## src/rtl/mux4_4bit.sv

```systemverilog
`default_nettype none
// ============================================================================
// Module   : mux4_4bit
// Purpose  : 4-to-1 WIDTH-bit multiplexer (decoder + per-bit AND-OR tree)
//            with a combinational result and a registered copy.
// Revision : 1.0
// ============================================================================
module mux4_4bit #(
  parameter int WIDTH = 4
) (
  input  logic             clk,
  input  logic             rst,
  input  logic [1:0]       s,
  input  logic [WIDTH-1:0] in0,
  input  logic [WIDTH-1:0] in1,
  input  logic [WIDTH-1:0] in2,
  input  logic [WIDTH-1:0] in3,
  output logic [WIDTH-1:0] out,
  output logic [WIDTH-1:0] out_q
);

  logic [3:0]       dec;
  logic [WIDTH-1:0] sel;

  assign dec[0] = ~s[1] & ~s[0];
  assign dec[1] = ~s[1] &  s[0];
  assign dec[2] =  s[1] & ~s[0];
  assign dec[3] =  s[1] &  s[0];

  generate
    for (genvar i = 0; i < WIDTH; i++) begin : g_bit
      logic and_or;
      logic consensus;

      assign and_or = (dec[0] & in0[i]) | (dec[1] & in1[i])
                    | (dec[2] & in2[i]) | (dec[3] & in3[i]);

      // Logically redundant terms: when a select bit is unknown, they keep the
      // result known wherever all remaining candidates agree on 1.
      assign consensus = (in0[i] & in1[i] & ~s[1]) | (in2[i] & in3[i] & s[1])
                       | (in0[i] & in2[i] & ~s[0]) | (in1[i] & in3[i] & s[0])
                       | (in0[i] & in1[i] & in2[i] & in3[i]);

      assign sel[i] = and_or | consensus;
    end
  endgenerate

  assign out = sel;

  always_ff @(posedge clk) begin
    if (rst) begin
      out_q <= '0;
    end else begin
      out_q <= sel;
    end
  end

endmodule
`default_nettype wire

```

## config.mk

```make
export PLATFORM = ihp-sg13g2
export DESIGN_NAME = mux4_4bit
export DESIGN_NICKNAME = d
export VERILOG_FILES = /design/src/rtl/mux4_4bit.sv
export SDC_FILE = /design/constraint.sdc
export NUM_CORES = 1
export LEC_CHECK = 0
export ABC_AREA = 1
export BUFFER_PORTS_ARGS = -buffer_cell sg13g2_buf_2
export CORE_AREA = 25 25 88 91
export CTS_CLUSTER_SIZE = 6
export DETAILED_ROUTE_END_ITERATION = 12
export DIE_AREA = 0 0 113 116
export GPL_TIMING_DRIVEN = 0
export SETUP_SLACK_MARGIN = 0.5
export SYNTH_ARGS = -nofsm -noshare
export SYNTH_HDL_FRONTEND = slang
export SYNTH_SLANG_ARGS = --single-unit
```

## constraint.sdc

```tcl
create_clock -name clk -period 1.1 [get_ports clk]
set_input_delay 0.165 -clock clk [delete_from_list [all_inputs] [get_ports clk]]
set_output_delay 0.165 -clock clk [all_outputs]
set_load 0.01 [all_outputs]
```

# Yosys cells after proc, flatten, opt, wreduce, memory -nomap -nowiden

Index checks and enable logic that the tools add are counted.

$lt $le $gt $ge: 0
$add $sub $neg: 0
Bitwise gates (word level): 94
Div/mod/pow operators: 0
Mux-type cells: 0
$mul: 0
Eq/ne operators: 0
Reduce and logical (&&, ||, !) cells: 0
Shift operators: 0

Operators by type and width:

| cell        | number |
|---|---|
| $and 1x1->1 | 60 |
| $or 1x1->1  | 32 |
| $not 1->1   | 2 |

Memories: 0
Bits in read-only memories: 0
Latch bits: 0
Input port bits: 20
Output and inout port bits: 8
Register bits after elaboration: 4
Bits in writable memories: 0

# Longest topological paths before layout

Gate-level depths: netlist of run 1.

Word-level depth: 7
Gate-level depth with buffers: 6
Mapped depth without buffers: 5

# Least setup slack after synthesis of run 1

Ideal clock, no wire load.

Path kind: input port to output port
Start point: input port s[1]
End point: output port out[0]
Setup slack: 0.450 ns
Arrival time: 0.485 ns
Data required time: 0.935 ns
Stages: 6
Cells stage by stage: buf_8 nor2_2 nand2_1 nand2_1 nor2_2 inv_1

Longest elaborated chain between the ends: 7

Ends and longest elaborated chain:

| element                                          | line       | RTL |
|---|---|---|
| from (decl)                                      | 13         | `input logic [1:0] s,` |
| $not 1->1                                        | 25, 26, 40 |  |
| $and 1x1->1 (on tied branches)                   | 25, 26, 40 |  |
| $and 1x1->1 / $or 1x1->1 (equally long branches) | 35, 40     |  |
| $or 1x1->1 (on tied branches)                    | 35, 41     |  |
| $or 1x1->1 (on tied branches)                    | 36, 41     |  |
| $or 1x1->1 (on tied branches)                    | 36, 42     |  |
| $or 1x1->1 (*)                                   | 44         | `assign sel[i] = and_or \| consensus;` |
| to (decl)                                        | 18         | `output logic [WIDTH-1:0] out,` |

Every way passes the cells marked *; elsewhere a longest branch is shown, timed or not.

# Worst setup path after layout of run 1

Start point: input port s[1]
End point: output port out[3]

The elaborated chain is that of the path after synthesis.

==> out/results.txt, run 1 <==
The number of hold violations in the final report is 0, and the pin count of the biggest net entering global routing is 9. The net count of the finished layout is 117. The tool flagged a number of max-cap violations equal to 0. After detailed routing, the number of vias per cell comes to 4.40. The synthesized design devotes to its leading area cell type 31.9% of total area. The final-report max-slew violation count is 0. Kind of path behind the tightest hold check: in2reg. Count of yosys warnings during synthesis: 1. After synthesis, the share of cell area in mux cells is 0%.

The detailed router finished its first iteration with 32 violations. The tools report the clock tree root buffer cell as buf_2. The filler cells instantiated in the layout total 283. The starting density of the core was 15.3%.

In this run the standard cell core region covers 4010 µm². Counting instances, the worst hold path has a depth of 3. The leakage power was 185 nW. The synthesized netlist devotes 0% of its cell area to compound gates. The tools report the amount of wire on Metal4 after detailed routing as 19 µm. The flow ran to the end, and the final reports show no timing, DRC or antenna violations. Setup violations remaining at the end of the flow were counted as 0.

The largest registers in the layout are out_q (4). Total negative slack for setup checks: 0 ns. The congestion estimate from routability-driven global placement came to 0.500. The cell taking the most area after synthesis was dfrbpq_1.

Detailed placement ended at an HPWL of 1710 µm. In the post-synthesis netlist, the biggest area contributors are dfrbpq_1 32%, nand3_1 18%, nand2_1 14%. Across the VDD grid, the largest voltage drop is 0.000698 V.

The floorplan has 17 rows. Clock-pin slew was measured on the worst setup and hold paths at 0.03 ns. For the worst hold slack after final layout, the log shows 0.249 ns. Summing internal, switching and leakage power gives 0.466 mW. The first global-routing pass estimated 2970 µm of wire. The routed design uses 896 µm of Metal3 wire. The transition at the pin with the smallest max-transition slack was 0.0844 ns.

The worst setup path is captured at an output port. The total wirelength of the detailed-routed design was 2040 µm; the share of synthesized area occupied by flip-flops and latches was 31.9%. After detailed routing, the average wire length per cell comes to 21.5 µm. The post-synth design cell area was 615 µm²; the synthesis-stage register bit count was 4. The commonest cells after synthesis are 12 x nand2_1, 12 x nand3_1, 5 x inv_1, 5 x nor2_2. Initial antenna violation count: 0. The average instance in the mapped netlist occupies 13.1 µm². The number of buffers on the longest clock path is 2, and the area growth from synthesis to layout is 92.6%. The highest metal layer with signal wires was Metal4.

The count of buffers added on input and output ports is 25. The residual antenna-violating net count after detailed routing was 0; the final clock period utilization by the worst path was 71.2%. The logs give 418 for the total via count after detailed routing and 29.5% for the share of the core filled with cells in the final layout. The synthesized netlist contains 10 unique library cells.

The logs give 96.6% for the normalized max-slew margin and 4 for the count of TritonRoute iterations in the first routing pass. The total CTS buffers was 3. For this run, the leading register cell type out of synthesis is dfrbpq_1.

The time the final worst path needs with I/O delays and setup is 0.783 ns. For the overall routing resource usage, the log shows 2.22%. The register with the most flip-flops in the layout has 4 of them. The number of max-fanout violations in the final report was 0; the vertical die dimension was 116 µm. Number of placed I/O pins: 28.

Data arrives at the worst endpoint at 0.62 ns. The die boundary width is 113 µm. The worst setup path is launched from a primary input. The parity-gate share of the synthesized area counting xor and xnor cells works out to 0%. For this design, the sink count on the clock tree is 4. Number of instances in the synthesized netlist: 47. The full die area came out at 13,100 µm². The run gives 0 as the remaining global-route overflow.

The run gives 1130 µm as the sum of routed wire segments on Metal2. The flow inserted 0 tap cells. For this design the ratio of total power to cell area is 393 nW/µm². For the count of antenna diodes in the layout, the log shows 0. The via count of the first global-routing pass is 396, and the total number of H-tree levels is 1.

After detailed routing, the number of remaining DRC violations is 0. The tools report the highest clock rate as 1.28 GHz. TritonCTS built the clock tree.

Largest family of logic cells by synthesized area: simple AND/OR/NAND/NOR gates. Required time at the worst-slack endpoint: 0.94 ns. Ranked by flip-flop count, first place goes to out_q.

The simple-gate area share of the yosys netlist came out at 49.0%. The setup path with the least slack is of type in2out. Setup repair after global routing could not meet its margin everywhere. The maximum fanout encountered on the critical timing path is 8, and the share of layout cells above drive strength 1 is 49.5%.
power by group:
part | switching (mW) | internal, mW
clock network | 0.0349 | 0.0531
registers | 0.00125 | 0.209
logic | 0.0632 | 0.104
final cells by class:
type / instances / area (µm²) / area share, %
clock buffers: 3 / 27.2 / 2.30
multi-input cells: 33 / 301 / 25.4
plain buffers: 2 / 90.7 / 7.66
tie cells: 4 / 29.0 / 2.45
inverters: 7 / 70.8 / 5.97
repair buffers: 42 / 470 / 39.7
flip-flops and latches: 4 / 196 / 16.5
final timing paths:
kind | start | end | slack [ns]
max | s[1] | out[3] | 0.32
min | rst | out_q[2] | 0.25
routing by layer:
metal   GRT usage, %  up-vias
Metal3          3.33        8
Metal1             -      240
Metal5             0        -
Metal2          5.80      170
Metal4             0        0
critical path, cell delays in order:
cell and delay, ns:
buf_16 0.06, buf_16 0.07, nand3_1 0.04, nand2_1 0.07, nor2_2 0.09, inv_2 0.04, buf_8 0.07
through the flow:
step                      cell area, µm²  setup slack [ns]  std cells
after floorplan                      666             0.461         50
after global placement               893             0.353         75
after detailed placement             907             0.152         77
after CTS                           1180             0.319         95
after global routing                1180             0.277         95
final                               1180             0.317         95
kinds of logic after synthesis:
kind of cell,Yosys count
buffers and inverters,9
DFF,4
other,1
and+or+nand+nor,33
placed cells by master (no fill, tap or decap):
| master | n |
|---|---|
| buf_2 | 25 |
| buf_1 | 15 |
| nand3_1 | 12 |
| nand2_1 | 12 |
| nor2_2 | 5 |
| buf_16 | 4 |
| inv_2 | 4 |
| nor2b_2 | 4 |
| dfrbpq_1 | 4 |
| tiehi | 4 |
| buf_8 | 3 |
| inv_8 | 2 |
| inv_1 | 1 |
what timing repair did:
action / in CTS / in global routing
pin swaps: 8 / 1
hold buffers: 0 / 0
endpoints found under the hold margin: 0 / 0
setup endpoints to repair: 8 / 8
setup buffers: 15 / 0
resized for setup: 15 / 0
(Power assumes the default switching activity.)
==> run 2: changes to the inputs <==
==> constraint.sdc (replaced) <==
create_clock -name clk -period 0.8 [get_ports clk]
set_input_delay 0.12 -clock clk [delete_from_list [all_inputs] [get_ports clk]]
set_output_delay 0.12 -clock clk [all_outputs]
set_load 0.01 [all_outputs]
==> out/results.txt, run 2 (synthesis results as in run 1) <==
Setup repair after global routing could not meet its margin everywhere. The run gives 0 (unchanged) as the count of unresolved DRC violations after routing. The sum of routed wire segments on Metal2 was 1130 µm (-0.18%).

The worst path in the final design needs a cycle of 0.684 ns, including I/O delays and setup. The worst setup path is of the in2out kind. The tap cell instance count is 0 (unchanged). The post-detailed-placement half-perimeter wirelength was 1710 µm (unchanged). Flip-flop count of the largest register after layout: 4 (unchanged). The tools report the number of max-fanout violations in the final report as 0 (unchanged). The count of TritonRoute iterations in the first routing pass came out at 4 (unchanged).

The tools report the total number of nets in the final design as 114 (-2.6%). TritonCTS built the clock tree. The run gives 2 (unchanged) as the number of buffers on the longest clock path. The area growth from synthesis to layout is 89.1%, and the share of the core filled with cells in the final layout is 29.0% (-0.54 points). The relative contribution of the clock network to total power was 19.1% (+0.2 points); the starting density of the core was 15.3% (unchanged).

For the overall routing resource usage, the log shows 2.22% (unchanged). The tools report the clock tree root buffer cell as buf_2. The sequential fraction of design power is 45.6% (+0.5 points), and the final-report max-slew violation count is 0 (unchanged). For the total CTS buffers, the log shows 3 (unchanged). The top cell types in the final layout, fill and taps aside, are 25 x buf_2, 12 x nand3_1, 12 x nand2_1, 12 x buf_1, 5 x nor2_2. The clock sink count was 4 (unchanged); the switching share of power was 21.2% (-0.077 points).

The row count was 17 (unchanged); the routed length per instance was 22.1 µm (+2.6%). The vias per cell was 4.39 (-0.20%). The number of hold violations in the final report is 0 (unchanged). The last weighted congestion value of the routability-driven placer came out at 0.500 (unchanged). The worst path arrival time is 0.56 ns (-0.06 ns), and the internal power summed over all cells is 0.500 mW (+36%). Transition at the pin with the smallest max-transition slack: 0.0843 ns (-0.000117 ns). The worst setup path is captured at an output port. The run gives 1 (unchanged) as the total number of H-tree levels. The run gives 1.46 GHz as the highest clock rate. The core region area is 4010 µm² (unchanged), and the wire length of the first global-routing pass is 2970 µm (unchanged).

The full die area is 13,100 µm² (unchanged), and the first-iteration detailed-routing DRC count is 33 (+3.1%). The run gives 96.6% (about the same) as the normalized max-slew margin. Die boundary width: 113 µm (unchanged). The number of setup violations in the final report is 0 (unchanged). The tools report the part of the total power dissipated in combinational logic as 35.3% (-0.7 points).

STA classifies the critical path startpoint as a primary input. The tools report the amount of wire on Metal4 after detailed routing as 18 µm (-5.3%). The port buffer count was 25 (unchanged). The register with the highest flop count is out_q. The total via count after detailed routing is 404 (-3.3%), and the residual antenna-violating net count after detailed routing is 0 (unchanged).

The power density of the placed cells is 546 nW/µm² (+39%), and the final clock period utilization by the worst path is 85.5%. The run finished with clean final reports. For the total wirelength of the detailed-routed design, the log shows 2030 µm (-0.64%). Kind of path behind the tightest hold check: in2reg. The vertical die dimension came out at 116 µm (unchanged). The library cell used most frequently in the layout, excluding fill and tap cells, is buf_2. The run gives 0.00204 V (+190%) as the peak supply drop.

The worst slack at placement was -0.0577 ns (-0.210 ns); the routed length on Metal3 was 884 µm (-1.3%). For the leakage power, the log shows 186 nW (+0.46%). The share of layout cells above drive strength 1 was 51.1% (+1.6 points); the maximum fanout encountered on the critical timing path was 8 (unchanged). The count of antenna diodes in the layout was 0 (unchanged); the pin count of the biggest net entering global routing was 9 (unchanged). For the initial antenna violation count, the log shows 0 (unchanged). The highest metal layer with signal wires was Metal4. The clock transition at the register clock pins on the worst setup and hold paths after CTS was 0.03 ns (about the same). The logs give 28 (unchanged) for the number of placed I/O pins and 0 (unchanged) for the remaining global-route overflow. The required time at the worst-slack endpoint is 0.68 ns (-0.26 ns), and the final critical-path setup slack is 0.116 ns (-0.200 ns). The tools report the via count of the first global-routing pass as 396 (unchanged).

The largest registers in the layout are out_q (4). Count of maximum capacitance violations: 0 (unchanged). The power dissipated by switching net loads is 0.135 mW (+36%).
run 2: changes by cell type in the layout (fill, tap and decap cells not counted), sizes merged:
cell | before | now
buf | 47 | 44
run 2: stage by stage:
stage / hold WS, ns / TNS, ns / instance area (µm²) / total power, mW / std cells
after floorplan: 0.271 / 0 / 666 / 0.377 / 50
after global routing: 0.214 / 0 / 1160 / 0.665 / 92
final: 0.204 / 0 / 1160 / 0.635 / 92
after detailed placement: 0.349 / -0.184 / 907 / 0.445 / 77
after global placement: 0.348 / 0 / 893 / 0.440 / 75
after CTS: 0.202 / 0 / 1160 / 0.638 / 92
run 2: final cells by class:
| cell class | instances | area (µm²) |
|---|---|---|
| fill | 286 | 2850 |
| timing repair buffer | 39 | 448 |
| multi-input combinational | 33 | 301 |
| sequential | 4 | 196 |
| buffer | 2 | 90.7 |
| inverter | 7 | 70.8 |
| tie | 4 | 29.0 |
| clock buffer | 3 | 27.2 |
run 2: worst paths after layout:
kind              from       end  cells past startpoint
setup / recovery  s[1]    out[3]                      7
hold / removal     rst  out_q[2]                      3
run 2: per-layer routing:
| metal | track usage, % | up-vias |
|---|---|---|
| Metal2 | 5.80 | 166 |
| Metal1 | - | 234 |
| Metal4 | 0 | 0 |
| Metal3 | 3.33 | 4 |
| Metal5 | 0 | - |
run 2: repair_timing:
| action | in CTS | in global routing |
|---|---|---|
| setup buffers | 12 | 0 |
| resized for setup | 15 | 0 |
| setup endpoints to repair | 12 | 12 |
| hold buffers | 0 | 0 |
| pin swaps | 8 | 0 |
run 2: power groups by stage:
stage	clock network, mW	registers, mW	logic, mW
2_1_floorplan	0	0.295	0.0821
3_3_place_gp	0	0.291	0.149
3_5_place_dp	0	0.291	0.154
4_1_cts	0.124	0.289	0.225
5_1_grt	0.132	0.290	0.243
6_report	0.121	0.289	0.224
run 2: worst max-delay path: stages:
cell and delay (ns):
buf_16 0.06, buf_16 0.07, nand3_1 0.04, nand2_1 0.07
nor2_2 0.08, inv_2 0.04, buf_8 0.07
==> run 3: changes to the inputs <==
==> constraint.sdc (replaced) <==
create_clock -name clk -period 0.85 [get_ports clk]
set_input_delay 0.1275 -clock clk [delete_from_list [all_inputs] [get_ports clk]]
set_output_delay 0.1275 -clock clk [all_outputs]
set_load 0.01 [all_outputs]
==> out/results.txt, run 3 (synthesis results as in run 1) <==
The port buffer count is 25 (unchanged), and the Metal4 track demand over resource is 0% (unchanged). The Metal3 demand-to-capacity share in global routing came out at 3.33% (unchanged). The number of hold violations in the final report was 0 (unchanged).

The part of the total power dissipated in combinational logic was 35.4% (about the same); the total number of nets in the final design was 114 (unchanged). In this run the most used layer during global routing was Metal2. The power dissipated by switching net loads is 0.127 mW (-5.8%).

In this design, the largest share of critical-path delay is due to buffers and inverters. For the last weighted congestion value of the routability-driven placer, the log shows 0.500 (unchanged). The maximum fanout encountered on the critical timing path was 8 (unchanged); the normalized max-slew margin was 96.6% (about the same). The tools report the total via count after detailed routing as 404 (unchanged). The total stage count of the critical path works out to 7 (unchanged). The Metal2 layer usage reported by global route came out at 5.80% (unchanged). The maximum single-stage delay on the critical path was 0.09 ns (about the same). In the final layout, the registers with the most flip-flops are out_q (4). The flip-flop count of the largest register after layout came out at 4 (unchanged). Number of hold-repair buffers added at the cts stage: 0 (unchanged). The run gives 2 (unchanged) as the number of buffers on the longest clock path. The count of TritonRoute iterations in the first routing pass is 4 (unchanged). The final-report max-slew violation count was 0 (unchanged). The share of layout cells above drive strength 1 was 51.1% (unchanged); the full die area was 13,100 µm² (unchanged). Startpoint class of the critical path: a primary input.

The required time at the worst-slack endpoint was 0.72 ns (+0.04 ns). The via count of the first global-routing pass came out at 396 (unchanged). The sequential fraction of design power is 45.6% (about the same), and the sequential standard cell area is 196 µm² (unchanged). Setup repair after global routing could not meet its margin everywhere.

Register with the highest flop count: out_q. The worst path uses 83.3% of the clock period. The transition at the pin with the smallest max-transition slack was 0.0843 ns (+0.00000501 ns); the clock sink count was 4 (unchanged). The logs give 286 (unchanged) for the total of fill cells in the finished design and 2030 µm (about the same) for the total wirelength of the detailed-routed design.

The number of setup violations in the final report was 0 (unchanged); the count of maximum capacitance violations was 0 (unchanged). For the first-iteration detailed-routing DRC count, the log shows 31 (-6.1%). TritonCTS built the clock tree. The signal on the critical path passes through buf_16, buf_16, nand3_1, nand2_1, nor2_2, inv_2, buf_8.

The share of the core filled with cells in the final layout was 29.0% (unchanged). The time the final worst path needs with I/O delays and setup works out to 0.708 ns. The run gives 1 (unchanged) as the total number of H-tree levels. The kind of capture point of the worst setup path is an output port. Derived from the worst setup path, the maximum achievable clock frequency is 1.41 GHz. The wire length of the first global-routing pass is 2970 µm (unchanged). Overall routing resource usage: 2.22% (unchanged). The library cells used most frequently in the layout, excluding fill and tap cells, are 25 x buf_2, 12 x nand3_1, 12 x nand2_1, 12 x buf_1, 5 x nor2_2. The row count came out at 17 (unchanged).

The power density of the placed cells was 514 nW/µm² (-5.9%); the total instance count after detailed placement was 77 (unchanged). For the final cell count without fillers, the log shows 92 (unchanged). The tools report the relative contribution of the clock network to total power as 19.1% (about the same). The tools report the clock tree root buffer cell as buf_2. Vertical die dimension: 116 µm (unchanged). The origin of the worst min-delay path was rst. The library cell used most frequently in the layout, excluding fill and tap cells, is buf_2. Area growth from synthesis to layout: 89.1% (unchanged). The clock transition at the register clock pins on the worst setup and hold paths after CTS is 0.03 ns (about the same). The critical path is of the in2out type.

The worst path arrival time was 0.58 ns (+0.02 ns). The pin count of the biggest net entering global routing was 9 (unchanged); the starting density of the core was 15.3% (unchanged). By instance count, the cell type seen most on the critical path is buf_16. The kind of path behind the tightest hold check is in2reg. The number of max-fanout violations in the final report is 0 (unchanged).

The tools report the end of the critical path as out[3]. The tools report the remaining global-route overflow as 0 (unchanged). The number of placed I/O pins came out at 28 (unchanged). The die boundary width came out at 113 µm (unchanged). The run gives 0 (unchanged) as the count of antenna diodes in the layout. For the leakage power, the log shows 186 nW (unchanged).

The vias per cell was 4.39 (unchanged); the count of unresolved DRC violations after routing was 0 (unchanged). Among all stages on the critical path, the largest delay is contributed by nor2_2. The flow ran to the end, and the final reports show no timing, DRC or antenna violations. The routed length per instance is 22.1 µm (about the same), and the buffer and inverter count on the worst path is 4 (unchanged). Peak supply drop: 0.00192 V (-5.9%). The area of the multi-input gates came out at 301 µm² (unchanged). The logs give 0 (unchanged) for the residual antenna-violating net count after detailed routing and 0 (unchanged) for the initial antenna violation count. Launch point of the critical path: s[1]. The run gives 3 (unchanged) as the total CTS buffers. Internal power summed over all cells: 0.470 mW (-5.9%).

Tap cell instance count: 0 (unchanged). Post-detailed-placement half-perimeter wirelength: 1710 µm (unchanged). The tools report the core region area as 4010 µm² (unchanged). The switching share of power works out to 21.2% (about the same).
-- run 3: cell counts in the layout (fill, tap and decap cells not counted) --
Identical to the previous run, type by type.
-- run 3: what timing repair did --
item	4_1_cts	5_1_grt
pin swaps	8	1
setup buffers	12	0
resized for setup	15	0
setup endpoints to repair	12	12
-- run 3: how the worst min path moves through the flow --
| stage | endpoint | cells past startpoint |
|---|---|---|
| global placement | out_q[1] | 3 |
| floorplan | out_q[0] | 2 |
| detailed placement | out_q[2] | 3 |
| global route | out_q[3] | 3 |
| CTS | out_q[2] | 3 |
| finish | out_q[2] | 3 |
-- run 3: through the flow --
step                      setup slack, ns  hold slack [ns]  total power, mW  area, µm²  setup TNS (ns)
after detailed placement          -0.0227            0.357            0.419        907         -0.0436
final                               0.142            0.211            0.597       1160               0
after CTS                           0.144            0.209            0.601       1160               0
after global placement              0.178            0.356            0.414        893               0
after floorplan                     0.286            0.279            0.355        666               0
after global routing                0.111            0.221            0.626       1160               0
-- run 3: per-layer routing --
layer | routed length (µm) | vias up
Metal5 | 0 | -
Metal1 | - | 234
Metal2 | 1130 | 166
Metal4 | 18 | 0
Metal3 | 885 | 4
-- run 3: cell type report --
cell class | instances | area share (%)
inverter | 7 | 6.08
multi-input combinational | 33 | 25.9
tie | 4 | 2.50
timing repair buffer | 39 | 38.5
buffer | 2 | 7.80
clock buffer | 3 | 2.34
sequential | 4 | 16.8
-- run 3: power groups by stage --
stage | clock [mW] | sequential, mW | combinational (mW)
after floorplan | 0 | 0.277 | 0.0772
after global placement | 0 | 0.274 | 0.140
after detailed placement | 0 | 0.274 | 0.144
after CTS | 0.117 | 0.272 | 0.212
after global routing | 0.125 | 0.273 | 0.228
final | 0.114 | 0.272 | 0.211
